<file path="src/rtl/nmea_pkg.sv">
// nmea_pkg: shared character constants, error codes, FSM encoding and hex decode for the NMEA feed path
package nmea_pkg;

    localparam logic [7:0] CH_DOLLAR = 8'h24;
    localparam logic [7:0] CH_STAR   = 8'h2A;
    localparam logic [7:0] CH_CR     = 8'h0D;
    localparam logic [7:0] CH_LF     = 8'h0A;

    localparam logic [2:0] ERR_NONE    = 3'd0;
    localparam logic [2:0] ERR_CKSUM   = 3'd1;
    localparam logic [2:0] ERR_LEN     = 3'd2;
    localparam logic [2:0] ERR_TIMEOUT = 3'd3;
    localparam logic [2:0] ERR_HEX     = 3'd4;
    localparam logic [2:0] ERR_RESYNC  = 3'd5;

    typedef enum logic [2:0] {
        ST_HUNT,
        ST_BODY,
        ST_CK_HI,
        ST_CK_LO,
        ST_EOL,
        ST_DONE
    } state_t;

    // {ok, nibble}; only uppercase hex digits are legal in an NMEA checksum
    function automatic logic [4:0] hex2nib(input logic [7:0] c);
        return (c >= 8'h30 && c <= 8'h39) ? {1'b1, c[3:0]} :
               (c >= 8'h41 && c <= 8'h46) ? {1'b1, c[3:0] + 4'd9} : 5'd0;
    endfunction

endpackage

</file>
<file path="src/rtl/nmea_byte_fifo.sv">
// nmea_byte_fifo: byte FIFO with combinational head read so a pop can be acted on in the same cycle
module nmea_byte_fifo
#(
    parameter int DEPTH = 16
) (
    input  logic       clk,
    input  logic       rst,
    input  logic       push,
    input  logic       pop,
    input  logic [7:0] din,
    output logic [7:0] dout,
    output logic       full,
    output logic       empty
);
    localparam int AW = $clog2(DEPTH);

    logic [7:0]  mem [DEPTH];
    logic [AW:0] wp;
    logic [AW:0] rp;

    assign empty = wp == rp;
    assign full  = wp[AW] != rp[AW] && wp[AW-1:0] == rp[AW-1:0];
    assign dout  = mem[rp[AW-1:0]];

    // read/write pointers with a wrap bit to tell full from empty
    always_ff @(posedge clk or negedge rst) begin
        if (!rst) begin
            wp <= '0;
            rp <= '0;
        end else begin
            if (push) wp <= wp + 1'b1;
            if (pop) rp <= rp + 1'b1;
        end
    end

    // storage array, no reset needed since pointers define validity
    always_ff @(posedge clk) begin
        if (push) mem[wp[AW-1:0]] <= din;
    end

endmodule

</file>
<file path="src/rtl/nmea_feed_ctrl.sv">
// nmea_feed_ctrl: buffers UART bytes, forwards one NMEA sentence at a time to nmea_parse with pacing and a per-frame verdict; define NMEA_CKSUM_EN to check the '*hh' checksum
module nmea_feed_ctrl
    import nmea_pkg::*;
#(
    parameter int FIFO_DEPTH     = 16,
    parameter int GAP_CYCLES     = 2,
    parameter int MAX_LEN        = 82,
    parameter int TIMEOUT_CYCLES = 2500000
) (
    input  logic       clk,
    input  logic       rst,
    input  logic [7:0] rx_data,
    input  logic       rx_valid,
    output logic [7:0] char,
    output logic       valid,
    output logic       frame_done,
    output logic       frame_ok,
    output logic [2:0] err_code,
    output logic       overflow,
    output logic       busy
);
    localparam int GW = $clog2(GAP_CYCLES + 1);
    localparam int LW = $clog2(MAX_LEN + 2);
    localparam int TW = $clog2(TIMEOUT_CYCLES + 2);

    state_t        state;
    logic [7:0]    b;
    logic          empty;
    logic          full;
    logic          push;
    logic          pop;
    logic          active;
    logic          over;
    logic          tmo;
    logic          fwd;
    logic          err_hit;
    logic [2:0]    err_n;
    logic [GW-1:0] gap;
    logic [LW-1:0] len;
    logic [TW-1:0] timer;
`ifdef NMEA_CKSUM_EN
    logic [7:0]    cks;
    logic [3:0]    hi;
    logic [3:0]    lo;
    logic [4:0]    hx;
`endif

    // a pop in the same cycle frees the slot, so a byte arriving on a full FIFO is still taken
    assign push   = rx_valid && (!full || pop);
    assign pop    = !empty && gap == '0 && state != ST_DONE;
    assign busy   = state != ST_HUNT || !empty;
    assign active = state != ST_HUNT && state != ST_DONE;
    // a '$' inside the body restarts the frame, so it is exempt from the length limit
    assign over   = active && !(state == ST_BODY && b == CH_DOLLAR) && len >= LW'(MAX_LEN);
    assign tmo    = TIMEOUT_CYCLES != 0 && active && empty && timer == TW'(TIMEOUT_CYCLES - 1);
    assign fwd    = pop && (state == ST_HUNT ? b == CH_DOLLAR : !over);

    nmea_byte_fifo #(.DEPTH(FIFO_DEPTH)) u_fifo (
        .clk   (clk),
        .rst   (rst),
        .push  (push),
        .pop   (pop),
        .din   (rx_data),
        .dout  (b),
        .full  (full),
        .empty (empty)
    );

    // classify the popped byte (or idle timeout) into the first error of the frame
    always_comb begin
        err_hit = 1'b0;
        err_n   = ERR_NONE;
`ifdef NMEA_CKSUM_EN
        hx      = hex2nib(b);
`endif
        if (tmo) begin
            err_hit = 1'b1;
            err_n   = ERR_TIMEOUT;
        end else if (pop && active) begin
            if (over) begin
                err_hit = 1'b1;
                err_n   = ERR_LEN;
            end else if (state == ST_BODY && b == CH_DOLLAR) begin
                err_hit = 1'b1;
                err_n   = ERR_RESYNC;
            end
`ifdef NMEA_CKSUM_EN
            else if ((state == ST_CK_HI || state == ST_CK_LO) && !hx[4]) begin
                err_hit = 1'b1;
                err_n   = ERR_HEX;
            end else if (state == ST_EOL && b != CH_CR && b != CH_LF) begin
                err_hit = 1'b1;
                err_n   = ERR_HEX;
            end
`endif
        end
    end

    // sentence FSM with registered char/valid and verdict outputs
    always_ff @(posedge clk or negedge rst) begin
        if (!rst) begin
            state      <= ST_HUNT;
            char       <= '0;
            valid      <= 1'b0;
            frame_done <= 1'b0;
            frame_ok   <= 1'b0;
            err_code   <= ERR_NONE;
            len        <= '0;
`ifdef NMEA_CKSUM_EN
            cks        <= '0;
            hi         <= '0;
            lo         <= '0;
`endif
        end else begin
            valid      <= fwd;
            frame_done <= 1'b0;
            if (fwd) char <= b;
            if (err_hit) begin
                frame_done <= 1'b1;
                frame_ok   <= 1'b0;
                err_code   <= err_n;
                state      <= err_n == ERR_RESYNC ? ST_BODY : ST_HUNT;
                len        <= LW'(1);
`ifdef NMEA_CKSUM_EN
                cks        <= '0;
`endif
            end else if (pop) begin
                case (state)
                    ST_HUNT: begin
                        if (b == CH_DOLLAR) begin
                            state <= ST_BODY;
                            len   <= LW'(1);
`ifdef NMEA_CKSUM_EN
                            cks   <= '0;
`endif
                        end
                    end
                    ST_BODY: begin
                        len <= len + 1'b1;
                        if (b == CH_STAR) state <= ST_CK_HI;
`ifdef NMEA_CKSUM_EN
                        else cks <= cks ^ b;
`endif
                    end
                    ST_CK_HI: begin
                        len   <= len + 1'b1;
                        state <= ST_CK_LO;
`ifdef NMEA_CKSUM_EN
                        hi    <= hx[3:0];
`endif
                    end
                    ST_CK_LO: begin
                        len   <= len + 1'b1;
                        state <= ST_EOL;
`ifdef NMEA_CKSUM_EN
                        lo    <= hx[3:0];
`endif
                    end
                    ST_EOL: begin
                        len <= len + 1'b1;
                        if (b == CH_LF) begin
                            state      <= ST_DONE;
                            frame_done <= 1'b1;
`ifdef NMEA_CKSUM_EN
                            frame_ok   <= {hi, lo} == cks;
                            err_code   <= {hi, lo} == cks ? ERR_NONE : ERR_CKSUM;
`else
                            frame_ok   <= 1'b1;
                            err_code   <= ERR_NONE;
`endif
                        end
                    end
                    default: ;
                endcase
            end else if (state == ST_DONE) begin
                state <= ST_HUNT;
            end
        end
    end

    // pacing gap after each forwarded byte, in-frame idle timer and sticky overflow flag
    always_ff @(posedge clk or negedge rst) begin
        if (!rst) begin
            gap      <= '0;
            timer    <= '0;
            overflow <= 1'b0;
        end else begin
            gap   <= fwd ? GW'(GAP_CYCLES) : gap != '0 ? gap - 1'b1 : gap;
            timer <= pop || !active ? '0 : timer + TW'(empty);
            if (rx_valid && full && !pop) overflow <= 1'b1;
        end
    end

endmodule
</file>
<file path="config.mk">
export PLATFORM = asap7
export DESIGN_NAME = nmea_feed_ctrl
export DESIGN_NICKNAME = d
export VERILOG_FILES = /design/src/rtl/nmea_pkg.sv /design/src/rtl/nmea_byte_fifo.sv /design/src/rtl/nmea_feed_ctrl.sv
export SDC_FILE = /design/constraint.sdc
export NUM_CORES = 1
export LEC_CHECK = 0
export BUFFER_PORTS_ARGS = -buffer_cell BUFx3_ASAP7_75t_R
export CAP_MARGIN = 20
export CORE_MARGIN = 3
export CORE_UTILIZATION = 65
export CORNER = TC
export DETAILED_ROUTE_END_ITERATION = 16
export MAX_ROUTING_LAYER = M5
export PLACE_DENSITY = 0.91
export SLEW_MARGIN = 20
export SYNTH_ARGS = -nofsm -noshare
export SYNTH_HDL_FRONTEND = slang
export SYNTH_SLANG_ARGS = --single-unit
</file>
<file path="constraint.sdc">
# times in ps, capacitances in fF
create_clock -name clk -period 950 [get_ports clk]
set_input_delay 95 -clock clk [delete_from_list [all_inputs] [get_ports clk]]
set_output_delay 95 -clock clk [all_outputs]
set_load 5 [all_outputs]
</file>
==> run metrics, run 1 <==
status finished clean; global-route wire length before repair 4010 um; worst slew margin relative to its limit 25.0%; register cell area after layout 59.7 um2; Root Buffer BUFx4_ASAP7_75t_R; start point of the critical path u_fifo.rp[0]; Synth Area per Inst 0.134 um2; weighted congestion at the end of routability-driven global placement 0.662; category of the critical setup timing path register to register; total number of yosys warnings 1; CTS sink count 187; Overall Global Routing Usage 9.60%; I/O pin cnt 27; number of clock buffers inserted by TritonCTS 17; maximum number of pins on one net before global-route repair 94; maximum buffer depth of the clock tree 2; number of hold violations in the final report 0; Final HPWL DP 1710 um; kind of start point of the critical path register; gate count after technology mapping 1000; Pre-antenna DRT Iters 4; RSZ-0062 raised after global routing no; post-synthesis register bit count 187; net load switching power 469 uW; worst-case vdd ir drop 2.69 mV; R2R Path End char[0]; top cell type's share of synthesized area 27.8%; share of cells above drive strength 1 32.3%; DR vias/cell 7.64; Routed Wire Length 2500 um; part of the total power dissipated in combinational logic 46.0%; Switching Share 36.8%; clock power share 16.8%; top_reg_cell synth DFFHQNx1_ASAP7_75t_R; crit path max-delay cell type INVx1_ASAP7_75t_R; cells resized by post-CTS repair 0; number of cell rows 52; Antenna Nets Post-Route 0; Post-Synthesis Cell Area 134 um2; Area Growth Syn to Fin 8.16%; number of nets in the finished design 1048; Filler cells 908; DRC viols 0; Clk Latency, worst-skew pair 90 ps; Worst Hold Launch rx_valid; footprint of the multi-input gates 66.0 um2; cell type with the largest total area after synthesis DFFHQNx1_ASAP7_75t_R; Tightest Hold Check Type primary input to register; Ant. Diodes 0; setup TNS 0 ps; post-CTS setup-driven buffer insertion count 0; register area share after synthesis 44.4%; WL/cell 2.17 um; drt first-iter violations 285; global route total overflow 0; Internal 804 uW; H-tree levels 4; crit path capture type register; hold-fix buffers at CTS 0; count of final max-slew check failures 0; power per cell area 8760 nW/um2; total length of routed M3 wires 1220 um; count of distinct cell types in the synthesized netlist 35; start of the worst register-to-register path u_fifo.rp[0]; CP peak stage delay 143 ps; Final setup viols 0; number of global-route vias before repair 7852; data arrival at the endpoint of the critical path 747 ps; Required @ worst endpoint 1018 ps; M2 layer wirelength in the final routing 940 um; setup slack, reg-to-reg 271 ps; critical path capture point char[0]; total via count after detailed routing 8814; most frequent cell on the critical path AO21x1_ASAP7_75t_R; total leakage power 0.113 uW; Core Region 201 um2; count of input and output buffers 26; time the final worst path needs with I/O delays and setup 679 ps; highest routed metal layer M5; initial core utilization 66.9%; crit share post-route 71.5%; top post-synthesis cells by area DFFHQNx1_ASAP7_75t_R 28%, DFFASRHQNx1_ASAP7_75t_R 17%, NAND2x1_ASAP7_75t_R 12%; die extent in x 20.4 um; overall die area 415 um2; clock transition at the register clock pins on the worst setup and hold paths after CTS 19 ps; actual transition at the worst max-transition pin 240 ps; portion of total power attributed to sequential cells 37.2%; crit path max fanout 93; maximum frequency from static timing analysis 1470 MHz; async set-or-reset flop fraction in the synthesized netlist 31.6%; wire length on M4 288 um; die height 20.4 um; Worst R2R Path Depth 11; max_cap viols 0; series of cell instances along the critical path BUFx6f > INVx1 > OA211x2 > OA33x2 > AND2x2 > AO21x1 > OR4x1 > AO21x1 > INVx4 > AND3x1 > AO21x1; clock tree skew after final layout 8.47 ps; CTS tree built; worst hold-check slack 24.6 ps
-- synthesized netlist by cell type (2+ instances only) --
library cell and instances:
AND2x2_ASAP7_75t_R 53, AO21x1_ASAP7_75t_R 62, AND5x1_ASAP7_75t_R 2, OAI21x1_ASAP7_75t_R 18
NAND2x1_ASAP7_75t_R 178, OR5x1_ASAP7_75t_R 5, XNOR2x2_ASAP7_75t_R 11, NOR2x1_ASAP7_75t_R 15
AND4x1_ASAP7_75t_R 4, INVx1_ASAP7_75t_R 78, AO221x1_ASAP7_75t_R 2, BUFx3_ASAP7_75t_R 6
OR2x2_ASAP7_75t_R 16, OA31x2_ASAP7_75t_R 3, BUFx2_ASAP7_75t_R 62, OA33x2_ASAP7_75t_R 8
AOI22x1_ASAP7_75t_R 5, DFFHQNx1_ASAP7_75t_R 128, OA21x2_ASAP7_75t_R 132, AOI21x1_ASAP7_75t_R 9
NOR3x1_ASAP7_75t_R 2, OR3x1_ASAP7_75t_R 27, DFFASRHQNx1_ASAP7_75t_R 59, AO22x1_ASAP7_75t_R 8
OR4x1_ASAP7_75t_R 8, OA211x2_ASAP7_75t_R 42, XOR2x2_ASAP7_75t_R 11, AND3x1_ASAP7_75t_R 39
-- worst max-delay path, delay by kind of cell (launching register included) --
family	cells	cell delay, ps
AOI/OAI and AO/OA	5	232
buffers and inverters	3	218
DFF	1	61
and+or+nand+nor	3	95
-- cell usage in the layout (no fill, tap or decap), drive strengths merged, types with 9 or more instances in the layout --
| master | netlist | layout |
|---|---|---|
| AND2 | 53 | 53 |
| AND3 | 40 | 40 |
| AO21 | 62 | 62 |
| AOI21 | 9 | 9 |
| BUF | 68 | 47 |
| CKINVDC | 0 | 10 |
| DFFASRHQN | 59 | 59 |
| DFFHQN | 128 | 128 |
| INV | 79 | 82 |
| NAND2 | 178 | 178 |
| NOR2 | 15 | 15 |
| OA21 | 132 | 132 |
| OA211 | 42 | 42 |
| OAI21 | 18 | 18 |
| OR2 | 16 | 16 |
| OR3 | 28 | 28 |
| TIEHI | 1 | 59 |
| XNOR2 | 11 | 11 |
| XOR2 | 11 | 11 |
-- per-layer routing --
layer,track usage (%),vias to the layer above
M6,-,0
M1,-,3374
M7,-,-
M5,1.56,0
M4,2.11,38
M2,17.6,4833
M3,14.5,569
-- flip-flops by register name, summed over array words and instances (netlist names) --
register / cells
u_fifo.mem: 128
timer: 22
char: 8
len: 7
u_fifo.rp: 5
u_fifo.wp: 5
err_code: 3
state: 3
gap: 2
frame_done: 1
frame_ok: 1
overflow: 1
valid: 1
-- how the worst min path moves through the flow --
stage | to | slack (ps) | cells past startpoint
floorplan | overflow | 53 | 1
global placement | overflow | 56 | 1
detailed placement | overflow | 55 | 1
CTS | overflow | 23 | 3
global route | overflow | 20 | 3
finish | overflow | 25 | 3
-- through the flow --
step                instance area [um2]  cells  setup WS (ps)  power (uW)  util (%)
finish                              145   1154            271        1270      72.3
global route                        145   1154            259        1310      72.3
CTS                                 145   1154            311        1270      72.3
detailed placement                  137   1122            317        1060      68.4
global placement                    137   1122            325        1050      68.4
floorplan                           137   1058            483        1010         -
-- power by group through the flow --
| stage | logic (uW) | clock network, uW | registers (uW) |
|---|---|---|---|
| floorplan | 548 | 0 | 459 |
| global placement | 571 | 0 | 480 |
| detailed placement | 577 | 0 | 481 |
| CTS | 581 | 213 | 474 |
| global route | 610 | 221 | 480 |
| finish | 586 | 213 | 474 |
-- cell families after synthesis --
| family | Yosys count | share of synthesized area, % |
|---|---|---|
| other | 1 | 0.0326 |
| buffers and inverters | 147 | 6.36 |
| AOI/OAI and AO/OA | 291 | 23.2 |
| xor gates and xnor gates | 22 | 2.63 |
| DFF | 187 | 44.4 |
| and+or+nand+nor | 352 | 23.4 |
-- area by class of cell --
class	count	area share, %
timing repair buffer	28	1.73
tie	59	1.78
multi-input combinational	665	45.5
clock inverter	13	2.54
tap	104	2.09
sequential	187	41.1
clock buffer	19	2.92
inverter	79	2.41
No activity file was read; power rests on OpenSTA's default activity.
==> run 2: changes to the inputs <==
Settings changed: CORE_UTILIZATION 65 to 56, PLACE_DENSITY 0.91 to 0.84.
Clock period 950 ps to 570 ps, I/O delays scaled along.
==> run metrics, run 2 (synthesis results as in run 1) <==
count of input and output buffers 26 (unchanged); crit path max fanout 16 (-83%); post-layout util 62.6% (-9.7 points); Tightest Hold Check Type primary input to register; die height 21.5 um (+5.5%); total via count after detailed routing 8776 (-0.43%); initial core utilization 57.5% (-9.3 points); share of cells above drive strength 1 33.1% (+0.77 points); M2 layer wirelength in the final routing 1020 um (+8.0%); M4 layer usage reported by global route 1.40% (-0.71 points); busiest layer in global routing M2; net load switching power 788 uW (+68%); power per cell area 14400 nW/um2 (+64%); Area Growth Syn to Fin 8.86%; Root Buffer BUFx4_ASAP7_75t_R; highest-count cells in the layout ignoring fill and taps 178 x NAND2x1_ASAP7_75t_R, 132 x OA21x2_ASAP7_75t_R, 128 x DFFHQNx1_ASAP7_75t_R, 78 x INVx1_ASAP7_75t_R, 62 x AO21x1_ASAP7_75t_R; drt first-iter violations 231 (-19%); CTS tree built; leading cell type in the layout, fill and taps excluded NAND2x1_ASAP7_75t_R; Pre-antenna DRT Iters 4 (unchanged); Routed Wire Length 2450 um (-2.0%); Final setup viols 0 (unchanged); cell area after placement 139 um2 (+0.85%); total length of routed M3 wires 1170 um (-4.1%); setup TNS 0 ps (unchanged); global-route wire length before repair 3940 um (-1.7%); Clk Latency, worst-skew pair 89 ps (about the same); overall die area 462 um2 (+11%); actual transition at the worst max-transition pin 169 ps (-71.4 ps); clock power share 15.8% (-1.0 points); weighted congestion at the end of routability-driven global placement 0.619 (-6.5%); CTS sink count 187 (unchanged); number of nets in the finished design 1060 (+1.1%); count of final max-slew check failures 0 (unchanged); worst hold-check slack 5.36 ps (-19.2 ps); worst slew margin relative to its limit 47.3% (+22 points); part of the total power dissipated in combinational logic 46.9% (+0.9 points); final instance area 146 um2 (+0.64%); Overall Global Routing Usage 8.32% (-1.3 points); I/O pin cnt 27 (unchanged); wire length on M4 227 um (-21%); DR vias/cell 7.48 (-2.1%); DRC viols 0 (unchanged); clock transition at the register clock pins on the worst setup and hold paths after CTS 23 ps (+4 ps); Final HPWL DP 1710 um (+0.32%); Core Region 234 um2 (+16%); die extent in x 21.5 um (+5.5%); Required @ worst endpoint 638 ps (-380 ps); data arrival at the endpoint of the critical path 591 ps (-156 ps); WL/cell 2.09 um (-3.7%); crit path capture type register; maximum buffer depth of the clock tree 2 (unchanged); Antenna Nets Post-Route 0 (unchanged); number of cell rows 56 (+7.7%); Total Power 2100 uW (+65%); crit share post-route 91.7% (+20 points); global route total overflow 0 (unchanged); status finished clean; Switching Share 37.4% (+0.62 points); RSZ-0062 raised after global routing no; H-tree levels 4 (unchanged); M2 Track Usage GR 16.1% (-1.6 points); cells resized by post-CTS repair 0 (unchanged); Largest register FFs 128 (unchanged); worst-case vdd ir drop 6.58 mV (+140%); max_cap viols 0 (unchanged); category of the critical setup timing path register to register; total leakage power 0.113 uW (+0.76%); number of global-route vias before repair 7846 (-0.076%); portion of total power attributed to sequential cells 37.3% (about the same); number of clock buffers inserted by TritonCTS 17 (unchanged); maximum frequency from static timing analysis 1910 MHz (+30%); time the final worst path needs with I/O delays and setup 522 ps (-157 ps); maximum number of pins on one net before global-route repair 60 (-36%); number of hold violations in the final report 0 (unchanged); Internal 1320 uW (+64%); kind of start point of the critical path register; Ant. Diodes 0 (unchanged); clock tree skew after final layout 8.90 ps (+0.434 ps); M3 GRT Util 12.3% (-2.2 points)
-- run 2: cell count changes in the layout (fill, tap and decap cells not counted), moves of 2 or more --
| cell | before | now |
|---|---|---|
| BUFx24_ASAP7_75t_R | 2 | 0 |
| BUFx2_ASAP7_75t_R | 0 | 2 |
| INVx6_ASAP7_75t_R | 1 | 3 |
| BUFx3_ASAP7_75t_R | 27 | 36 |
| CKINVDCx9p33_ASAP7_75t_R | 0 | 3 |
| CKINVDCx5p33_ASAP7_75t_R | 2 | 0 |
-- run 2: layout make-up --
type	instances	area, um2
flip-flops and latches	187	59.7
clock buffers	17	3.37
tie cells	59	2.58
fillers	1110	87.3
clock inverters	15	4.18
repair buffers	40	3.59
inverters	79	3.50
well taps	112	3.27
multi-input cells	665	66.0
-- run 2: worst max-delay path: stages (launching register included) --
cell and delay, ps:
DFFASRHQNx1_ASAP7_75t_R 91, INVx1_ASAP7_75t_R 62, OA211x2_ASAP7_75t_R 61, OA33x2_ASAP7_75t_R 42, AND2x2_ASAP7_75t_R 26, OR5x1_ASAP7_75t_R 51
OR4x1_ASAP7_75t_R 39, AO21x1_ASAP7_75t_R 53, INVx4_ASAP7_75t_R 30, AND3x1_ASAP7_75t_R 29, AO21x1_ASAP7_75t_R 16
-- run 2: what timing repair did --
item	4_1_cts	5_1_grt
endpoints found under the hold margin	16	0
hold buffers	2	0
setup buffers	0	0
-- run 2: path summary, 6_finish.rpt --
path / to / from / cells after the start / slack, ps
hold / removal: u_fifo.mem[0][7] / rx_data[7] / 2 / 5
setup reg to reg: char[0] / u_fifo.rp[1] / 10 / 48
setup / recovery: char[0] / u_fifo.rp[1] / 10 / 48
min in group asynchronous: timer[12] / rst / 2 / 10
max in group asynchronous: u_fifo.rp[2] / rst / 2 / 514
hold reg to reg: err_code[2] / err_code[2] / 1 / 56
-- run 2: layer usage --
metal | vias to the layer above | share of wire, %
M7 | - | 0
M6 | 0 | 0
M5 | 0 | 1.6
M4 | 31 | 9.3
M3 | 466 | 48
M2 | 4881 | 41
M1 | 3398 | -
-- run 2: through the flow --
stage / cells / setup WS [ps]
after floorplan: 1058 / 103
after global placement: 1140 / 66.1
after detailed placement: 1140 / 59.4
after CTS: 1174 / 50.8
after global routing: 1174 / 33.3
final: 1174 / 47.5
-- run 2: power by group through the flow --
stage	Sequential [uW]	Clock (uW)	Combinational (uW)
global route	794	346	1030
CTS	784	334	982
detailed placement	796	0	976
floorplan	765	0	914
global placement	796	0	966
finish	784	334	987
==> run 3: changes to the inputs <==
Settings changed: CORE_UTILIZATION 56 to 25, PLACE_DENSITY 0.84 to 0.47.
Clock period 570 ps to 490 ps, I/O delays scaled along.
==> run metrics, run 3 (synthesis results as in run 1) <==
status finished clean; power per cell area 17300 nW/um2 (+20%); die extent in x 29.2 um (+36%); Ant. Diodes 0 (unchanged); global route total overflow 0 (unchanged); final instance area 150 um2 (+2.9%); global-route wire length before repair 4460 um (+13%); Overall Global Routing Usage 5.35% (-3.0 points); worst hold path stage count 2 (unchanged); crit path max fanout 16 (unchanged); Area Growth Syn to Fin 12.0%; Final HPWL DP 2060 um (+20%); Pre-antenna DRT Iters 4 (unchanged); maximum buffer depth of the clock tree 2 (unchanged); Clk Latency, worst-skew pair 83 ps (-6 ps); number of clock buffers inserted by TritonCTS 17 (unchanged); initial core utilization 25.6% (-32 points); maximum number of pins on one net before global-route repair 60 (unchanged); Worst R2R Path Depth 10 (unchanged); I/O pin cnt 27 (unchanged); Antenna Nets Post-Route 0 (unchanged); data arrival at the endpoint of the critical path 540 ps (-50 ps); weighted congestion at the end of routability-driven global placement 0.573 (-7.4%); category of the critical setup timing path register to register; Worst Hold Launch rx_data[3]; Hold Path Sink u_fifo.mem[14][3]; Root Buffer BUFx8_ASAP7_75t_R; highest-count cells in the layout ignoring fill and taps 178 x NAND2x1_ASAP7_75t_R, 132 x OA21x2_ASAP7_75t_R, 128 x DFFHQNx1_ASAP7_75t_R, 78 x INVx1_ASAP7_75t_R, 62 x AO21x1_ASAP7_75t_R; number of cell rows 84 (+50%); WL/cell 2.36 um (+13%); worst slew margin relative to its limit 38.3% (-9.0 points); DRC viols 0 (unchanged); crit share post-route 95.7% (+4.1 points); setup TNS 0 ps (unchanged); register cell area after layout 59.7 um2 (unchanged); count of input and output buffers 26 (unchanged); drt first-iter violations 202 (-13%); CTS sink count 187 (unchanged); R2R Path End char[6]; count of final max-slew check failures 0 (unchanged); wire length on M4 120 um (-47%); total leakage power 0.119 uW (+5.0%); kind of start point of the critical path register; footprint of the multi-input gates 66.0 um2 (unchanged); Setup WS post-layout 20.9 ps (-26.6 ps); setup slack, reg-to-reg 21 ps (-27 ps); number of nets in the finished design 1074 (+1.3%); Total Power 2600 uW (+24%); overall die area 851 um2 (+84%); clock transition at the register clock pins on the worst setup and hold paths after CTS 17 ps (-6 ps); time the final worst path needs with I/O delays and setup 469 ps (-53.4 ps); cell area after placement 142 um2 (+2.2%); actual transition at the worst max-transition pin 197 ps (+28.9 ps); crit path capture type register; leading cell type in the layout, fill and taps excluded NAND2x1_ASAP7_75t_R; RSZ-0062 raised after global routing no; CTS tree built; die height 29.2 um (+36%); M2 layer wirelength in the final routing 1370 um (+35%); DR vias/cell 6.99 (-6.5%); hold-fix buffers at CTS 2 (unchanged); worst hold-check slack 5.77 ps (+0.413 ps); number of hold violations in the final report 0 (unchanged); Tightest Hold Check Type primary input to register; total via count after detailed routing 8699 (-0.88%); Required @ worst endpoint 561 ps (-77 ps); H-tree levels 4 (unchanged); start of the worst register-to-register path u_fifo.rp[1]; Core Region 524 um2 (+120%); Largest register FFs 128 (unchanged); Final setup viols 0 (unchanged); worst-case vdd ir drop 4.13 mV (-37%); cells resized by post-CTS repair 0 (unchanged); max_cap viols 0 (unchanged); maximum frequency from static timing analysis 2130 MHz (+11%); number of global-route vias before repair 7675 (-2.2%); total length of routed M3 wires 1390 um (+19%); clock tree skew after final layout 9.06 ps (+0.154 ps); Post-Place Worst Slack 26.5 ps (-32.9 ps); post-CTS setup-driven buffer insertion count 0 (unchanged); Filler cells 2365 (+110%); Routed Wire Length 2930 um (+19%); share of cells above drive strength 1 33.9% (+0.87 points)
==> run 3: changes by cell type in the layout (fill, tap and decap cells not counted), moves of 2 or more <==
cell	delta
BUFx10_ASAP7_75t_R	-15
BUFx3_ASAP7_75t_R	+11
BUFx24_ASAP7_75t_R	+2
BUFx16f_ASAP7_75t_R	+16
CKINVDCx8_ASAP7_75t_R	-2
BUFx2_ASAP7_75t_R	+2
BUFx6f_ASAP7_75t_R	+3
CKINVDCx9p33_ASAP7_75t_R	-3
CKINVDCx10_ASAP7_75t_R	-2
==> run 3: power by group <==
group / internal, uW / switching (uW)
Sequential: 769 / 128
Combinational: 616 / 581
Clock: 301 / 207
==> run 3: metal layers <==
layer	track usage, %	share of wire (%)	vias to the layer above
M1	-	-	3426
M2	10.1	47	4986
M3	7.88	48	246
M4	1.15	4.1	41
M5	0.801	1.7	0
M6	-	0	0
M7	-	0	-
==> run 3: stage by stage <==
stage | util (%) | instances
global route | 28.7 | 1244
finish | 28.7 | 1244
floorplan | - | 1058
detailed placement | 27.0 | 1210
global placement | 27.0 | 1210
CTS | 28.7 | 1244
==> run 3: worst max-delay path by stage <==
stage / slack [ps] / start / cells after the start / endpoint
6_report: 21 / u_fifo.rp[1] / 10 / char[6]
5_1_grt: 7 / u_fifo.rp[1] / 10 / char[6]
4_1_cts: 22 / u_fifo.rp[1] / 10 / char[6]
3_5_place_dp: 26 / u_fifo.rp[1] / 10 / char[6]
3_3_place_gp: 33 / u_fifo.rp[1] / 10 / char[6]
2_1_floorplan: 23 / u_fifo.rp[2] / 11 / timer[20]
==> run 3: cell type report <==
type | count | share of cell area (%)
Clock buffer | 23 | 4.42
Tie cell | 59 | 1.72
Multi-Input combinational cell | 665 | 43.9
Sequential cell | 187 | 39.7
Inverter | 79 | 2.33
Tap cell | 168 | 3.26
Clock inverter | 9 | 1.39
Timing Repair Buffer | 54 | 3.31
==> run 3: worst max-delay path, stage by stage, from the launching register on <==
cell and delay [ps]:
DFFASRHQNx1_ASAP7_75t_R 73, INVx1_ASAP7_75t_R 51, OA211x2_ASAP7_75t_R 60, OA33x2_ASAP7_75t_R 42, AND2x2_ASAP7_75t_R 27, OR5x1_ASAP7_75t_R 51, OR4x1_ASAP7_75t_R 39, AO21x1_ASAP7_75t_R 31
BUFx3_ASAP7_75t_R 31, OR3x1_ASAP7_75t_R 32, OA21x2_ASAP7_75t_R 18
